===== src/rtl/game_pkg.sv =====
// Shared types and constants for the game controller and its score counter.
package game_pkg;

    typedef enum logic [1:0] {
        IDLE      = 2'd0,
        PLAYING   = 2'd1,
        DYING     = 2'd2,
        GAME_OVER = 2'd3
    } game_state_t;

    typedef logic [11:0] bcd3_t;

    localparam bcd3_t SCORE_MAX = 12'h999;

endpackage


===== src/rtl/bcd_counter3.sv =====
// Three-digit BCD counter with synchronous clear and saturating increment.
// Latency: count updates on the clock after inc/clr.
// Backpressure: none; inc at SCORE_MAX is dropped.
module bcd_counter3
    import game_pkg::*;
(
    input  logic  clk,
    input  logic  rst_n,
    input  logic  inc,
    input  logic  clr,
    output bcd3_t count
);

    bcd3_t count_inc;

    always_comb begin
        count_inc = count;
        if (count != SCORE_MAX) begin
            if (count[3:0] != 4'd9) begin
                count_inc[3:0] = count[3:0] + 4'd1;
            end else begin
                count_inc[3:0] = 4'd0;
                if (count[7:4] != 4'd9) begin
                    count_inc[7:4] = count[7:4] + 4'd1;
                end else begin
                    count_inc[7:4]  = 4'd0;
                    count_inc[11:8] = count[11:8] + 4'd1;
                end
            end
        end
    end

    always_ff @(posedge clk) begin
        if (!rst_n) begin
            count <= '0;
        end else if (clr) begin
            count <= '0;
        end else if (inc) begin
            count <= count_inc;
        end
    end

endmodule


===== src/rtl/game_controller.sv =====
// Game sequencing FSM: start/flap handling, collision filter, death timer, scores.
// Latency: all outputs registered, one cycle after the triggering input.
// Backpressure: none; inputs are sampled every cycle, flap edges outside IDLE/PLAYING/GAME_OVER are dropped.
module game_controller
    import game_pkg::*;
#(
    parameter int DEATH_FRAMES   = 60,
    parameter int COLLIDE_FILTER = 2
) (
    input  logic        clk,
    input  logic        rst_n,
    input  logic        frame_tick,
    input  logic        flap_btn,
    input  logic        collision_in,
    input  logic        pipe_passed,
    output logic [1:0]  state_out,
    output logic        world_reset,
    output logic        flap_pulse,
    output logic        motion_en,
    output logic [11:0] score,
    output logic [11:0] high_score
);

    localparam logic [7:0] DEATH_LAST   = 8'(DEATH_FRAMES - 1);
    localparam logic [2:0] COLLIDE_LAST = 3'(COLLIDE_FILTER - 1);

    game_state_t state_q, state_nxt;
    logic        flap_q;
    logic        flap_edge;
    logic [2:0]  coll_cnt, coll_nxt;
    logic [7:0]  death_cnt, death_nxt;
    logic        wr_nxt, fp_nxt;
    logic        score_inc;

    assign flap_edge = flap_btn & ~flap_q;

    always_comb begin
        state_nxt = state_q;
        coll_nxt  = coll_cnt;
        death_nxt = death_cnt;
        wr_nxt    = 1'b0;
        fp_nxt    = 1'b0;
        case (state_q)
            IDLE: begin
                if (flap_edge) begin
                    state_nxt = PLAYING;
                    wr_nxt    = 1'b1;
                    fp_nxt    = 1'b1;
                    coll_nxt  = '0;
                    death_nxt = '0;
                end
            end
            PLAYING: begin
                fp_nxt = flap_edge;
                if (frame_tick) begin
                    if (!collision_in) begin
                        coll_nxt = '0;
                    end else if (coll_cnt == COLLIDE_LAST) begin
                        // Filter satisfied: the counter would reach the threshold on this edge.
                        state_nxt = DYING;
                        coll_nxt  = '0;
                        death_nxt = '0;
                    end else begin
                        coll_nxt = coll_cnt + 3'd1;
                    end
                end
            end
            DYING: begin
                if (frame_tick) begin
                    if (death_cnt == DEATH_LAST) begin
                        state_nxt = GAME_OVER;
                        death_nxt = '0;
                    end else begin
                        death_nxt = death_cnt + 8'd1;
                    end
                end
            end
            GAME_OVER: begin
                if (flap_edge) begin
                    state_nxt = IDLE;
                    wr_nxt    = 1'b1;
                end
            end
            default: state_nxt = IDLE;
        endcase
    end

    always_ff @(posedge clk) begin
        if (!rst_n) begin
            state_q     <= IDLE;
            flap_q      <= 1'b0;
            coll_cnt    <= '0;
            death_cnt   <= '0;
            world_reset <= 1'b0;
            flap_pulse  <= 1'b0;
            motion_en   <= 1'b0;
        end else begin
            state_q     <= state_nxt;
            flap_q      <= flap_btn;
            coll_cnt    <= coll_nxt;
            death_cnt   <= death_nxt;
            world_reset <= wr_nxt;
            flap_pulse  <= fp_nxt;
            motion_en   <= (state_nxt == PLAYING);
        end
    end

    // Packed BCD orders digits by weight, so a plain compare is a magnitude compare.
    always_ff @(posedge clk) begin
        if (!rst_n) begin
            high_score <= '0;
        end else if (state_q == GAME_OVER && score > high_score) begin
            high_score <= score;
        end
    end

    assign score_inc = pipe_passed && (state_q == PLAYING);
    assign state_out = state_q;

    bcd_counter3 u_score (
        .clk   (clk),
        .rst_n (rst_n),
        .inc   (score_inc),
        .clr   (wr_nxt),
        .count (score)
    );

endmodule


===== config.mk =====
export PLATFORM = ihp-sg13g2
export DESIGN_NAME = game_controller
export DESIGN_NICKNAME = d
export VERILOG_FILES = /design/src/rtl/game_pkg.sv /design/src/rtl/bcd_counter3.sv /design/src/rtl/game_controller.sv
export SDC_FILE = /design/constraint.sdc
export NUM_CORES = 1
export LEC_CHECK = 0
export BUFFER_PORTS_ARGS = -buffer_cell sg13g2_buf_2
export CAP_MARGIN = 15
export CORE_MARGIN = 25
export CORE_UTILIZATION = 44
export CTS_CLUSTER_SIZE = 8
export DETAILED_ROUTE_END_ITERATION = 8
export MAX_ROUTING_LAYER = Metal4
export PLACE_DENSITY = 0.69
export SYNTH_ARGS = -nofsm -noshare
export SYNTH_HDL_FRONTEND = slang
export SYNTH_SLANG_ARGS = --single-unit
export TNS_END_PERCENT = 50

===== constraint.sdc =====
create_clock -name clk -period 3.8 [get_ports clk]
set_input_delay 0.38 -clock clk [delete_from_list [all_inputs] [get_ports clk]]
set_output_delay 0.38 -clock clk [all_outputs]
set_load 0.01 [all_outputs]

After elaboration in Yosys (flattened, before gate mapping):

Cells that the tools add are included.

* mux-type cells: 25
* eq/ne operators: 14
* reductions and logical operators: 12
* bitwise gates (word level): 5
* magnitude comparators: 1
* add/sub/neg operators: 5

Operators by type and width (number)
* $mux 8: 6
* $pmux 8 s3: 1
* $mux 2: 7
* $add 4x1->4 const B: 3
* $gt 12x12->1: 1
* $mux 3: 4
* $ne 12x12->1 const B: 1
* $ne 2x2->1 const B: 5
* $add 8x1->8 const B: 1
* $eq 8x6->1 const B: 1
* $mux 4: 2
* $ne 4x4->1 const B: 2
* $pmux 2 s4: 1
* $pmux 3 s2: 1
* $reduce_and 3->1: 2
* $reduce_and 6->1: 1
* $eq 2x1->1 const B: 2
* $eq 2x2->1 const B: 2
* $not 1->1: 4
* $reduce_and 4->1: 1
* $reduce_or 2->1: 2
* $add 3x1->3 const B: 1
* $eq 3x1->1 const B: 1
* $reduce_bool 3->1: 1
* 7 further kinds: 9

* register bits: 41
* bits of input ports: 6
* output and inout bits: 29

Logic depth before layout (Yosys ltp):

Gate-level depths: netlist (run 1).

* depth after elaboration: 6
* mapped depth: 9

Hierarchy:

From an unflattened synthesis (run 1), not the netlist that was laid out.

* cell total of the unflattened synthesis: 288
* area total of the unflattened synthesis: 4359.9 µm²

Modules (own cells, without submodules)
* game_controller: seq. area each 1420.7 µm², times used 1, area each 3131.6 µm², cells an instance 211
* bcd_counter3: seq. area each 587.9 µm², times used 1, area each 1228.3 µm², cells an instance 77

Worst setup path after synthesis (run 1):

Ideal clock, no wire load.

* path type: register -> register
* from: register u_score.count[8]
* to: register high_score[10]
* data required time: 3.678 ns
* period minus slack after synthesis: 1.592 ns
* slack: 2.208 ns
* data arrival time: 1.470 ns
* cell stages (with the launch flop): 10
* cells stage by stage: dfrbpq_1 > buf_8 > xor2_1 > nor4_2 > and4_1 > o21ai_1 > or2_1 > a221oi_1 > buf_8 > mux2_1

* cells in the longest elaborated chain, start to end: 2

Ends and longest elaborated chain
* start: declaration: RTL line bcd_counter3.sv:11 `output bcd3_t count`
* start signal: assignment: RTL line bcd_counter3.sv:39 `count <= count_inc;`
* $gt 12x12->1: RTL line game_controller.sv:112 `end else if (state_q == GAME_OVER && score > high_score) begin`
* $logic_and 1x1->1: RTL line game_controller.sv:112
* end signal: assignment: RTL line game_controller.sv:113 `high_score <= score;`
* end: declaration: RTL line game_controller.sv:21 `output logic [11:0] high_score`

Every way passes these cells.
A chain may end at the register's enable or synchronous reset.

Worst setup path after layout (run 1):

* from: register u_score.count[10]
* to: register high_score[0]

The elaborated chain is that of the path after synthesis.

==> Flow_metrics.wiki, run 1 <==
{| class="wikitable"
! Metric !! Value
|-
| Clock network latency to the later pin of the worst-skew pair || 0.23 ns
|-
| Headroom to the max-slew limit || 81.5%
|-
| Antenna diode count || 0
|-
| Core footprint || 0.00934 mm^2
|-
| Number of distinct standard cells referenced by the synthesized netlist || 28
|-
| Total routed wirelength || 7980 um
|-
| Metal4 layer usage reported by global route || 0%
|-
| Global placer's final weighted congestion || 0.609
|-
| Class of the tightest hold or removal check || reg2reg
|-
| Flip-flop and latch count after synthesis || 41
|-
| Top FF cell, synth || dfrbpq_1
|-
| Yosys warning total || 1
|-
| Port buffer count || 34
|-
| Area share of the largest cell type after synthesis || 46.0%
|-
| Arrival @ worst endpoint || 2.07 ns
|-
| Hold Violations, Final || 0
|-
| Cell Pwr Density || 161 mW/mm^2
|-
| Fraction of layout instances using a drive strength above 1 || 12.4%
|-
| Sequential fraction of design power || 71.7%
|-
| Total power of the final layout || 0.820 mW
|-
| Critical path fanouts, max || 8
|-
| Type of element capturing the critical path || flop
|-
| Max-fanout violation count || 0
|-
| Non-Filler Cell Area, Final || 0.00508 mm^2
|-
| Post-CTS Repair Setup Buffers || 0
|-
| Leakage power || 279 nW
|-
| Max-capacitance violation count || 0
|-
| Setup violation total in the final timing report || 0
|-
| Multiplexer fraction of the synthesized cell area || 6.31%
|-
| Internal power component || 0.690 mW
|-
| Cell with the most instances after synthesis || nor2_1
|-
| Number of global-route vias before repair || 2092
|-
| Actual slew at the worst max-slew pin || 0.465 ns
|-
| Launch point of the worst path || u_score.count[10]$_SDFFE_PP0P_
|-
| Type of the setup path with the least slack || reg2reg
|-
| Clock-pin slew reported for the worst setup and hold paths after clock tree synthesis || 0.05 ns
|-
| Area post-placement || 0.00491 mm^2
|-
| DRC errors left || 0
|-
| Net Sw Frac || 15.9%
|-
| Pin count of the biggest net entering global routing || 9
|-
| Die span in y || 150 um
|-
| Area growth from synthesis to final layout || 16.2%
|-
| Pre-Repair DR Iteration Count || 4
|-
| Synth Cell Area || 0.00437 mm^2
|-
| Most numerous cell types in the synthesized netlist || nor2_1 (44), dfrbpq_1 (41), and2_1 (22)
|-
| Metal3 track demand over resource || 7.63%
|-
| Gate Count Post-Synth || 279
|-
| Leading post-synthesis cells by cell area || dfrbpq_1 (46%), nor2_1 (7.3%), mux2_1 (5.4%)
|-
| Sink count of the clock tree || 41
|-
| Part of the power in the clock network || 24.2%
|-
| Final sum of negative setup slack || 0 ns
|-
| Nets@finish || 371
|-
| Net load switching power || 0.130 mW
|-
| Portion of the clock cycle consumed by the worst path in the final layout || 51.4%
|-
| Initial Util || 46.8%
|-
| RSZ-0062 raised after global routing || false
|-
| Count of nets left with antenna violations after detail routing || 0
|-
| Startpoint of the lowest-slack register-to-register path || u_score.count[10]$_SDFFE_PP0P_
|-
| Fmax achieved || 0.512 GHz
|-
| Hold path cells || 2
|-
| Status || finished clean
|-
| Number of cell instances on the worst register-to-register path || 8
|-
| Gates resized, CTS repair || 0
|-
| Worst hold path startpoint || flap_q$_SDFF_PN0_
|-
| Remaining global-route overflow || 0
|-
| Part of the Yosys area used for sequential elements || 46.0%
|-
| Number of well taps || 0
|-
| First DRT Iteration DRCs || 100
|-
| GRT Resource Usage Total || 7.32%
|-
| Proportion of power drawn by combinational gates || 4.1%
|-
| Number of placed I/O pins || 35
|-
| Width of the die || 150 um
|-
| Number of max-slew violations in the final report || 0
|-
| Time the final worst path needs with I/O delays and setup || 1.95 ns
|-
| TritonCTS buffer count || 9
|-
| Dominant cell type by area after synthesis || dfrbpq_1
|-
| Share of synthesized cell area in and, or, nand and nor gates || 27.1%
|-
| Global routing usage on Metal2 || 14.2%
|-
| Dominant combinational cell family by area after synthesis || simple AND/OR/NAND/NOR gates
|-
| Wire length of the first global-routing pass || 13100 um
|-
| Syn Area/Cell || 15.7 um^2
|-
| Hold Path Sink || flap_pulse$_SDFF_PN0_
|-
| Drt via density || 5.42
|-
| Root buf cell || buf_4
|-
| Number of antenna violations at the first check in global routing || 0
|-
| Required time reported for the critical path endpoint || 3.92 ns
|-
| Via count of the routed design || 2007
|-
| Highest ir drop seen on vdd || 1.56 mV
|-
| Area share of xor/xnor cells in the synthesized design || 6.31%
|-
| Worst clock skew on the final layout || 0.00525 ns
|-
| H-Tree Depth || 3
|-
| Crit path launch type || flop
|-
| Hold-fix buffer count after cts || 0
|-
| Compound-gate portion of the synthesized area || 8.84%
|-
| Clock Path Buffers || 2
|-
| Setup slack of the worst register-to-register path || 1.85 ns
|-
| Clock tree from TritonCTS || built
|-
| Endpoint of the worst-slack reg-to-reg timing path || high_score[0]$_SDFFE_PN0P_
|-
| Number of placement rows || 25
|-
| DP Wirelength || 6200 um
|-
| GRT busiest layer || Metal2
|-
| Area of the die || 0.0224 mm^2
|-
| Drt wl/cell || 21.6 um
|}
==> metal layers <==
| layer | share of wire (%) | wire, um |
|---|---|---|
| Metal3 | 43 | 3420 |
| Metal4 | 1.7 | 133 |
| Metal5 | 0 | 0 |
| Metal2 | 55 | 4430 |
==> kinds of logic (layout without fill, tap and decap cells) <==
family | Yosys count | after routing
AND/OR/NAND/NOR | 137 | 137
flip-flops | 41 | 41
AO/OA/AOI/OAI | 39 | 39
buffers and inverters | 27 | 78
XOR/XNOR | 19 | 19
multiplexers | 15 | 15
other | 1 | 41
==> sequential cells by signal (all words and copies together), names as in the netlist <==
name / flops
coll_cnt: 3
u_score.count: 12
state_out: 2
world_reset: 1
flap_pulse: 1
flap_q: 1
death_cnt: 8
motion_en: 1
high_score: 12
==> cell type report <==
class                   instances  area [um^2]
fillers                       565         4270
multi-input cells             210         2120
flip-flops and latches         41         2010
repair buffers                 46          396
tie cells                      41          298
clock buffers                   9          131
inverters                      16         87.1
clock inverters                 7         38.1
==> worst max-delay path by stage <==
stage / to / slack (ns) / cells past startpoint
finish: high_score[0]$_SDFFE_PN0P_ / 1.85 / 8
global route: high_score[0]$_SDFFE_PN0P_ / 1.68 / 8
CTS: high_score[0]$_SDFFE_PN0P_ / 1.86 / 8
detailed placement: high_score[0]$_SDFFE_PN0P_ / 1.87 / 8
global placement: high_score[0]$_SDFFE_PN0P_ / 1.97 / 8
floorplan: high_score[10]$_SDFFE_PN0P_ / 2.21 / 9
==> stage by stage <==
step / util [%] / hold slack [ns] / cells / setup slack [ns]
2_1_floorplan: - / 0.293 / 319 / 2.21
3_3_place_gp: 52.5 / 0.298 / 354 / 1.97
3_5_place_dp: 52.5 / 0.302 / 354 / 1.87
4_1_cts: 54.3 / 0.305 / 370 / 1.86
5_1_grt: 54.3 / 0.293 / 370 / 1.68
6_report: 54.3 / 0.312 / 370 / 1.85
==> critical path, stage by stage, from the launching register on <==
cell and delay [ns]:
dfrbpq_1 0.22, xor2_1 0.12, nor4_2 0.19, and4_1 0.21, o21ai_1 0.05, or2_1 0.11
a221oi_1 0.40, buf_1 0.31, mux2_2 0.23
==> power groups by stage <==
| stage | logic (mW) | clock network (mW) | registers, mW |
|---|---|---|---|
| floorplan | 0.0234 | 0 | 0.597 |
| global placement | 0.0331 | 0 | 0.596 |
| detailed placement | 0.0334 | 0 | 0.596 |
| CTS | 0.0336 | 0.205 | 0.588 |
| global route | 0.0386 | 0.229 | 0.587 |
| finish | 0.0337 | 0.198 | 0.588 |
==> layout by cell type, fill, tap and decap left out, types with 9 or more instances in the layout <==
cell type  instances
nor2_1            44
dfrbpq_1          41
tiehi             41
buf_2             34
inv_1             23
and2_1            22
nand2_1           19
o21ai_1           15
a21oi_1           14
mux2_1            13
buf_1             12
nand2b_1          11
xor2_1            11
nor3_1             9
buf_4              9
(Power assumes the default switching activity.)
==> run 2: changes to the inputs <==
Clock period 3.8 ns to 1.9 ns, I/O delays scaled along.
==> run 2 against run 1 <==
  * Critical path depth stayed put
  * Clock power is 99% higher
  * Fmax is 19% higher
  * Flip-flop and latch count stayed put
  * Core utilization is 0.16 points higher
  * Combinational power is 100% higher
  * Sequential power is 100% higher
  * Clock skew is 0.0015 ns higher
  * Die area stayed put
  * Count of clock-buffer cells in the layout stayed put
  * Wire length is 0.81% lower
  * Highest routed layer unchanged
==> Flow_metrics.wiki, run 2 (same netlist as run 1, synthesis figures left out) <==
{| class="wikitable"
! Metric !! Value
|-
| Status || finished clean
|-
| Post-Route Hold Slack || 0.137 ns
|-
| Highest ir drop seen on vdd || 3.81 mV
|-
| Number of well taps || 0
|-
| Die span in y || 150 um
|-
| Fraction of layout instances using a drive strength above 1 || 12.4%
|-
| Class of the tightest hold or removal check || in2reg
|-
| Sequential fraction of design power || 71.8%
|-
| Cell Pwr Density || 322 mW/mm^2
|-
| Portion of the clock cycle consumed by the worst path in the final layout || 86.1%
|-
| Final sum of negative setup slack || 0 ns
|-
| Worst-path cell with the longest stage delay || dfrbpq_1
|-
| Count of nets left with antenna violations after detail routing || 0
|-
| Via count of the routed design || 2008
|-
| Proportion of power drawn by combinational gates || 4.2%
|-
| Remaining global-route overflow || 0
|-
| CP peak stage delay || 0.25 ns
|-
| TritonCTS buffer count || 9
|-
| Headroom to the max-slew limit || 88.5%
|-
| Clock Path Buffers || 2
|-
| Part of the power in the clock network || 24.0%
|-
| Hold-fix buffer count after cts || 0
|-
| Area of the multi-input gates || 0.00212 mm^2
|-
| Most frequent standard cell in the layout excluding fill and tap cells || nor2_1
|-
| Core footprint || 0.00934 mm^2
|-
| Time the final worst path needs with I/O delays and setup || 1.64 ns
|-
| Net load switching power || 0.259 mW
|-
| Number of placed I/O pins || 35
|-
| Number of max-slew violations in the final report || 0
|-
| GRT Resource Usage Total || 7.20%
|-
| Area growth from synthesis to final layout || 16.5%
|-
| Leakage power || 276 nW
|-
| Sum of buffers and inverters on the critical path || 1
|-
| RSZ-0062 raised after global routing || false
|-
| Area of the die || 0.0224 mm^2
|-
| Number of placement rows || 25
|-
| Crit path launch type || flop
|-
| Pre-Repair DR Iteration Count || 4
|-
| DP Wirelength || 6190 um
|-
| Hold Violations, Final || 0
|-
| Filler Cell Count || 577
|-
| Width of the die || 150 um
|-
| Clock-pin slew reported for the worst setup and hold paths after clock tree synthesis || 0.05 ns
|-
| Port buffer count || 34
|-
| H-Tree Depth || 3
|-
| Internal power component || 1.38 mW
|-
| Drt wl/cell || 21.3 um
|-
| Antenna diode count || 0
|-
| Arrival @ worst endpoint || 1.75 ns
|-
| Net Sw Frac || 15.8%
|-
| Max-fanout violation count || 0
|-
| Clock network latency to the later pin of the worst-skew pair || 0.23 ns
|-
| Root buf cell || buf_4
|-
| Flip-flop and latch area || 0.00201 mm^2
|-
| Clock tree from TritonCTS || built
|-
| Critical path fanouts, max || 8
|-
| Initial Util || 46.8%
|-
| Type of element capturing the critical path || flop
|-
| Total routed wirelength || 7910 um
|-
| Max-capacitance violation count || 0
|-
| Gates resized, CTS repair || 0
|-
| Type of the setup path with the least slack || reg2reg
|-
| Actual slew at the worst max-slew pin || 0.287 ns
|-
| Sequence of cells on the critical path || xor2_1 > nor3_1 > and4_1 > o21ai_1 > or2_1 > a221oi_1 > buf_1 > mux2_2
|-
| Fmax achieved || 0.611 GHz
|-
| Setup violation total in the final timing report || 0
|-
| Worst clock skew on the final layout || 0.00672 ns
|-
| Post-CTS Repair Setup Buffers || 0
|-
| Pin count of the biggest net entering global routing || 9
|-
| Largest delay contributor family on the critical path || simple AND/OR/NAND/NOR gates
|-
| Global placer's final weighted congestion || 0.609
|-
| DRC errors left || 0
|-
| Drt via density || 5.40
|-
| Required time reported for the critical path endpoint || 2.02 ns
|-
| Regs by FF count || high_score x12, u_score.count x12, death_cnt x8
|-
| Sink count of the clock tree || 41
|-
| Commonest cells after routing, fill and taps aside || nor2_1 (44), dfrbpq_1 (41), tiehi (41)
|-
| First DRT Iteration DRCs || 113
|-
| Wire length of the first global-routing pass || 12700 um
|-
| Number of global-route vias before repair || 2116
|-
| Number of antenna violations at the first check in global routing || 0
|-
| Nets@finish || 373
|}
## run 2: changes by cell type in the layout (fill, tap and decap cells not counted)
cell,previous run,this run
buf_1,12,14
## run 2: worst reg2reg max path: stages, from the launching register on
cell	delay (ns)
dfrbpq_1	0.25
xor2_1	0.14
nor3_1	0.15
and4_1	0.20
o21ai_1	0.05
or2_1	0.11
a221oi_1	0.15
buf_1	0.25
mux2_2	0.23
## run 2: power groups by stage
stage | clock (mW) | combinational [mW] | sequential, mW
2_1_floorplan | 0 | 0.0467 | 1.19
3_3_place_gp | 0 | 0.0665 | 1.19
3_5_place_dp | 0 | 0.0677 | 1.19
4_1_cts | 0.404 | 0.0681 | 1.18
5_1_grt | 0.440 | 0.0784 | 1.18
6_report | 0.394 | 0.0686 | 1.18
## run 2: layout make-up
cell class | count | share of cell area (%)
inverters | 16 | 1.71
repair buffers | 48 | 8.05
clock inverters | 7 | 0.748
flip-flops and latches | 41 | 39.4
multi-input cells | 210 | 41.6
tie cells | 41 | 5.84
clock buffers | 9 | 2.57
## run 2: path summary, 6_finish.rpt
kind                            cells past startpoint                     startpoint                          to  slack (ns)
worst max-delay path                                8  u_score.count[6]$_SDFFE_PP0P_  high_score[0]$_SDFFE_PN0P_        0.26
worst min-delay path                                2                       flap_btn           flap_q$_SDFF_PN0_        0.14
worst max register to register                      8  u_score.count[6]$_SDFFE_PP0P_  high_score[0]$_SDFFE_PN0P_        0.26
worst min register to register                      2              flap_q$_SDFF_PN0_       flap_pulse$_SDFF_PN0_        0.32
## run 2: per-layer routing
metal	routed length, um	track usage, %
Metal4	73	0
Metal5	0	-
Metal3	3470	8.03
Metal2	4370	13.3
## run 2: per-stage QoR
stage | power, mW | cell area (um^2) | setup WS [ns] | util, % | std cells
detailed placement | 1.26 | 4920 | 0.270 | 52.7 | 356
global placement | 1.26 | 4920 | 0.303 | 52.7 | 356
finish | 1.64 | 5090 | 0.264 | 54.5 | 372
global route | 1.69 | 5090 | 0.0791 | 54.5 | 372
CTS | 1.65 | 5090 | 0.252 | 54.5 | 372
floorplan | 1.24 | 4660 | 0.308 | - | 319
==> run 3: changes to the inputs <==
Settings changed: ABC_AREA from default to 1.
==> run 3 against run 2 <==
  * Worst hold slack lost 0.026 ns
  * Count of clock-buffer cells in the layout unchanged
  * Register-to-register slack better by 0.15 ns
  * Non-clock buffer count is 7 lower
  * Wire length increased by 3.8%
  * Combinational power rose by 23%
  * Flip-flop and latch count is the same
  * Sequential share of layout area is 0.78 points lower
  * Synthesized cell count up 20%
  * Total power is 1.0% higher
  * Critical endpoint is now high_score[10]$_SDFFE_PN0P_
  * Highest routed layer unchanged
==> Flow_metrics.wiki, run 3 <==
{| class="wikitable"
! Metric !! Value
|-
| Status || finished clean
|-
| Top FF cell, synth || dfrbpq_1
|-
| Total power of the final layout || 1.66 mW
|-
| Part of the power in the clock network || 23.6%
|-
| Sequential fraction of design power || 71.4%
|-
| Clock Path Buffers || 2
|-
| Most numerous cell types in the synthesized netlist || nand2_1 (77), dfrbpq_1 (41), inv_1 (37)
|-
| Worst clock skew on the final layout || 0.00540 ns
|-
| Via count of the routed design || 2272
|-
| Total routed wirelength || 8220 um
|-
| Clock network latency to the later pin of the worst-skew pair || 0.23 ns
|-
| Number of placed I/O pins || 35
|-
| Actual slew at the worst max-slew pin || 0.326 ns
|-
| Setup slack of the worst register-to-register path || 0.41 ns
|-
| Number of antenna violations at the first check in global routing || 0
|-
| Compound-gate portion of the synthesized area || 9.21%
|-
| Type of the setup path with the least slack || reg2reg
|-
| Cell Pwr Density || 319 mW/mm^2
|-
| Type of element capturing the critical path || flop
|-
| Fraction of layout instances using a drive strength above 1 || 13.8%
|-
| DP Wirelength || 6470 um
|-
| Sink count of the clock tree || 41
|-
| Gate Count Post-Synth || 335
|-
| Area post-placement || 0.00503 mm^2
|-
| Fmax achieved || 0.672 GHz
|-
| Gates resized, CTS repair || 0
|-
| Filler Cell Count || 600
|-
| Antenna diode count || 0
|-
| End-of-flow core utilization || 53.0%
|-
| Leading post-synthesis cells by cell area || dfrbpq_1 (45%), nand2_1 (13%), nor2_1 (5.7%)
|-
| Leakage power || 302 nW
|-
| Area growth from synthesis to final layout || 17.2%
|-
| Area share of the largest cell type after synthesis || 45.3%
|-
| Number of max-slew violations in the final report || 0
|-
| Endpoint of the worst-slack reg-to-reg timing path || high_score[10]$_SDFFE_PN0P_
|-
| Arrival @ worst endpoint || 1.59 ns
|-
| Clock-pin slew reported for the worst setup and hold paths after clock tree synthesis || 0.04 ns
|-
| Startpoint of the lowest-slack register-to-register path || u_score.count[10]$_SDFFE_PP0P_
|-
| Net load switching power || 0.270 mW
|-
| Headroom to the max-slew limit || 87.0%
|-
| Die span in y || 150 um
|-
| Port buffer count || 34
|-
| TritonCTS buffer count || 9
|-
| Drt via density || 5.33
|-
| Number of distinct standard cells referenced by the synthesized netlist || 27
|-
| Commonest cells after routing, fill and taps aside || nand2_1 (77), inv_1 (44), dfrbpq_1 (41), tiehi (41), nor2_1 (35)
|-
| Sum of buffers and inverters on the critical path || 1
|-
| Cell with the most instances after synthesis || nand2_1
|-
| Hold-fix buffer count after cts || 0
|-
| Pin count of the biggest net entering global routing || 9
|-
| Launch point of the worst path || u_score.count[10]$_SDFFE_PP0P_
|-
| Worst-path cell with the longest stage delay || dfrbpq_1
|-
| Net Sw Frac || 16.3%
|-
| Number of cell instances on the worst register-to-register path || 10
|-
| Flip-flop and latch count after synthesis || 41
|-
| RSZ-0062 raised after global routing || false
|-
| DRC errors left || 0
|-
| Post-CTS Repair Setup Buffers || 0
|-
| Setup violation total in the final timing report || 0
|-
| Remaining global-route overflow || 0
|-
| Width of the die || 150 um
|-
| Area share of xor/xnor cells in the synthesized design || 2.95%
|-
| Internal power component || 1.39 mW
|-
| Worst hold path startpoint || flap_btn
|-
| Share of synthesized cell area in and, or, nand and nor gates || 35.4%
|-
| Critical path endpoint || high_score[10]$_SDFFE_PN0P_
|-
| Number of global-route vias before repair || 2398
|-
| Dominant cell type by area after synthesis || dfrbpq_1
|-
| Dominant combinational cell family by area after synthesis || simple AND/OR/NAND/NOR gates
|-
| Root buf cell || buf_4
|-
| Global placer's final weighted congestion || 0.583
|-
| Max-fanout violation count || 0
|-
| Hold Violations, Final || 0
|-
| Multiplexer fraction of the synthesized cell area || 0%
|-
| Regs by FF count || high_score x12, u_score.count x12, death_cnt x8
|-
| Count of nets left with antenna violations after detail routing || 0
|-
| Pre-CTS setup slack || 0.435 ns
|-
| Highest ir drop seen on vdd || 4.89 mV
|-
| Nets@finish || 427
|-
| Portion of the clock cycle consumed by the worst path in the final layout || 78.3%
|-
| Pre-Repair DR Iteration Count || 4
|-
| Syn Area/Cell || 13.2 um^2
|-
| GRT Resource Usage Total || 7.44%
|-
| Flip-flop and latch area || 0.00201 mm^2
|-
| Required time reported for the critical path endpoint || 2.00 ns
|-
| Largest delay contributor family on the critical path || simple AND/OR/NAND/NOR gates
|-
| Number of placement rows || 26
|-
| Non-Filler Cell Area, Final || 0.00520 mm^2
|-
| Most frequent standard cell in the layout excluding fill and tap cells || nand2_1
|-
| Logic depth of the worst setup path including buffers || 10
|-
| Core footprint || 0.00981 mm^2
|-
| Synth Cell Area || 0.00443 mm^2
|-
| Final critical-path setup slack || 0.413 ns
|-
| Critical path fanouts, max || 8
|-
| Area of the multi-input gates || 0.00211 mm^2
|-
| First DRT Iteration DRCs || 109
|-
| Part of the Yosys area used for sequential elements || 45.3%
|-
| H-Tree Depth || 3
|-
| Critical path's most frequent cell || nand2_1
|-
| CP peak stage delay || 0.27 ns
|-
| Final sum of negative setup slack || 0 ns
|-
| Initial Util || 45.2%
|-
| Wire length of the first global-routing pass || 13800 um
|-
| Sequence of cells on the critical path || xnor2_1 > nand2_1 > nand2b_1 > nor2_1 > nand2_1 > nand2_1 > nand2_2 > buf_1 > nand2_1 > nor2b_1
|-
| Class of the tightest hold or removal check || in2reg
|-
| Proportion of power drawn by combinational gates || 5.1%
|-
| Area of the die || 0.0226 mm^2
|-
| Drt wl/cell || 19.3 um
|-
| Clock tree from TritonCTS || built
|-
| Crit path launch type || flop
|-
| Number of well taps || 0
|-
| Max-capacitance violation count || 0
|-
| Yosys warning total || 1
|-
| Time the final worst path needs with I/O delays and setup || 1.49 ns
|}
==> run 3: final cells by class <==
type | instances | area share (%)
Tie cell | 41 | 5.73
Clock buffer | 9 | 2.51
Timing Repair Buffer | 41 | 6.91
Inverter | 43 | 4.85
Multi-Input combinational cell | 244 | 40.6
Clock inverter | 7 | 0.733
Sequential cell | 41 | 38.7
==> run 3: worst min path at each step <==
stage	end	slack, ns	cells past startpoint
after global routing	flap_q$_SDFF_PN0_	0.10	3
after detailed placement	coll_cnt[1]$_SDFFE_PN0P_	0.30	2
after CTS	flap_q$_SDFF_PN0_	0.10	3
after global placement	coll_cnt[1]$_SDFFE_PN0P_	0.30	2
final	flap_q$_SDFF_PN0_	0.11	3
after floorplan	flap_q$_SDFF_PN0_	0.27	2
==> run 3: metal layers <==
layer   wire (um)  GRT usage (%)  share of wire (%)  up-vias
Metal1          -              -                  -     1229
Metal2       4370           13.1                 53     1003
Metal3       3750           8.77                 46       40
Metal4         99              0                1.2        0
Metal5          0              -                  0        -
==> run 3: power by group through the flow <==
stage / Sequential (mW) / Clock [mW] / Combinational (mW)
floorplan: 1.20 / 0 / 0.0559
global placement: 1.20 / 0 / 0.0827
detailed placement: 1.20 / 0 / 0.0834
CTS: 1.18 / 0.406 / 0.0838
global route: 1.18 / 0.441 / 0.0976
finish: 1.18 / 0.390 / 0.0842
==> run 3: tightest hold or removal path, stage by stage <==
cell and delay (ns):
buf_2 0.06, nand2_1 0.03, inv_1 0.02
==> run 3: stage by stage <==
stage,cells,hold slack [ns]
finish,426,0.111
global route,426,0.103
CTS,426,0.104
detailed placement,410,0.305
global placement,410,0.298
floorplan,375,0.269
==> run 3: cell families (layout without fill, tap and decap cells) <==
family / Yosys count / after routing
flops: 41 / 41
xor+xnor: 9 / 9
other cells: 1 / 41
simple gates: 190 / 190
compound gates: 45 / 45
buf+inv: 49 / 100
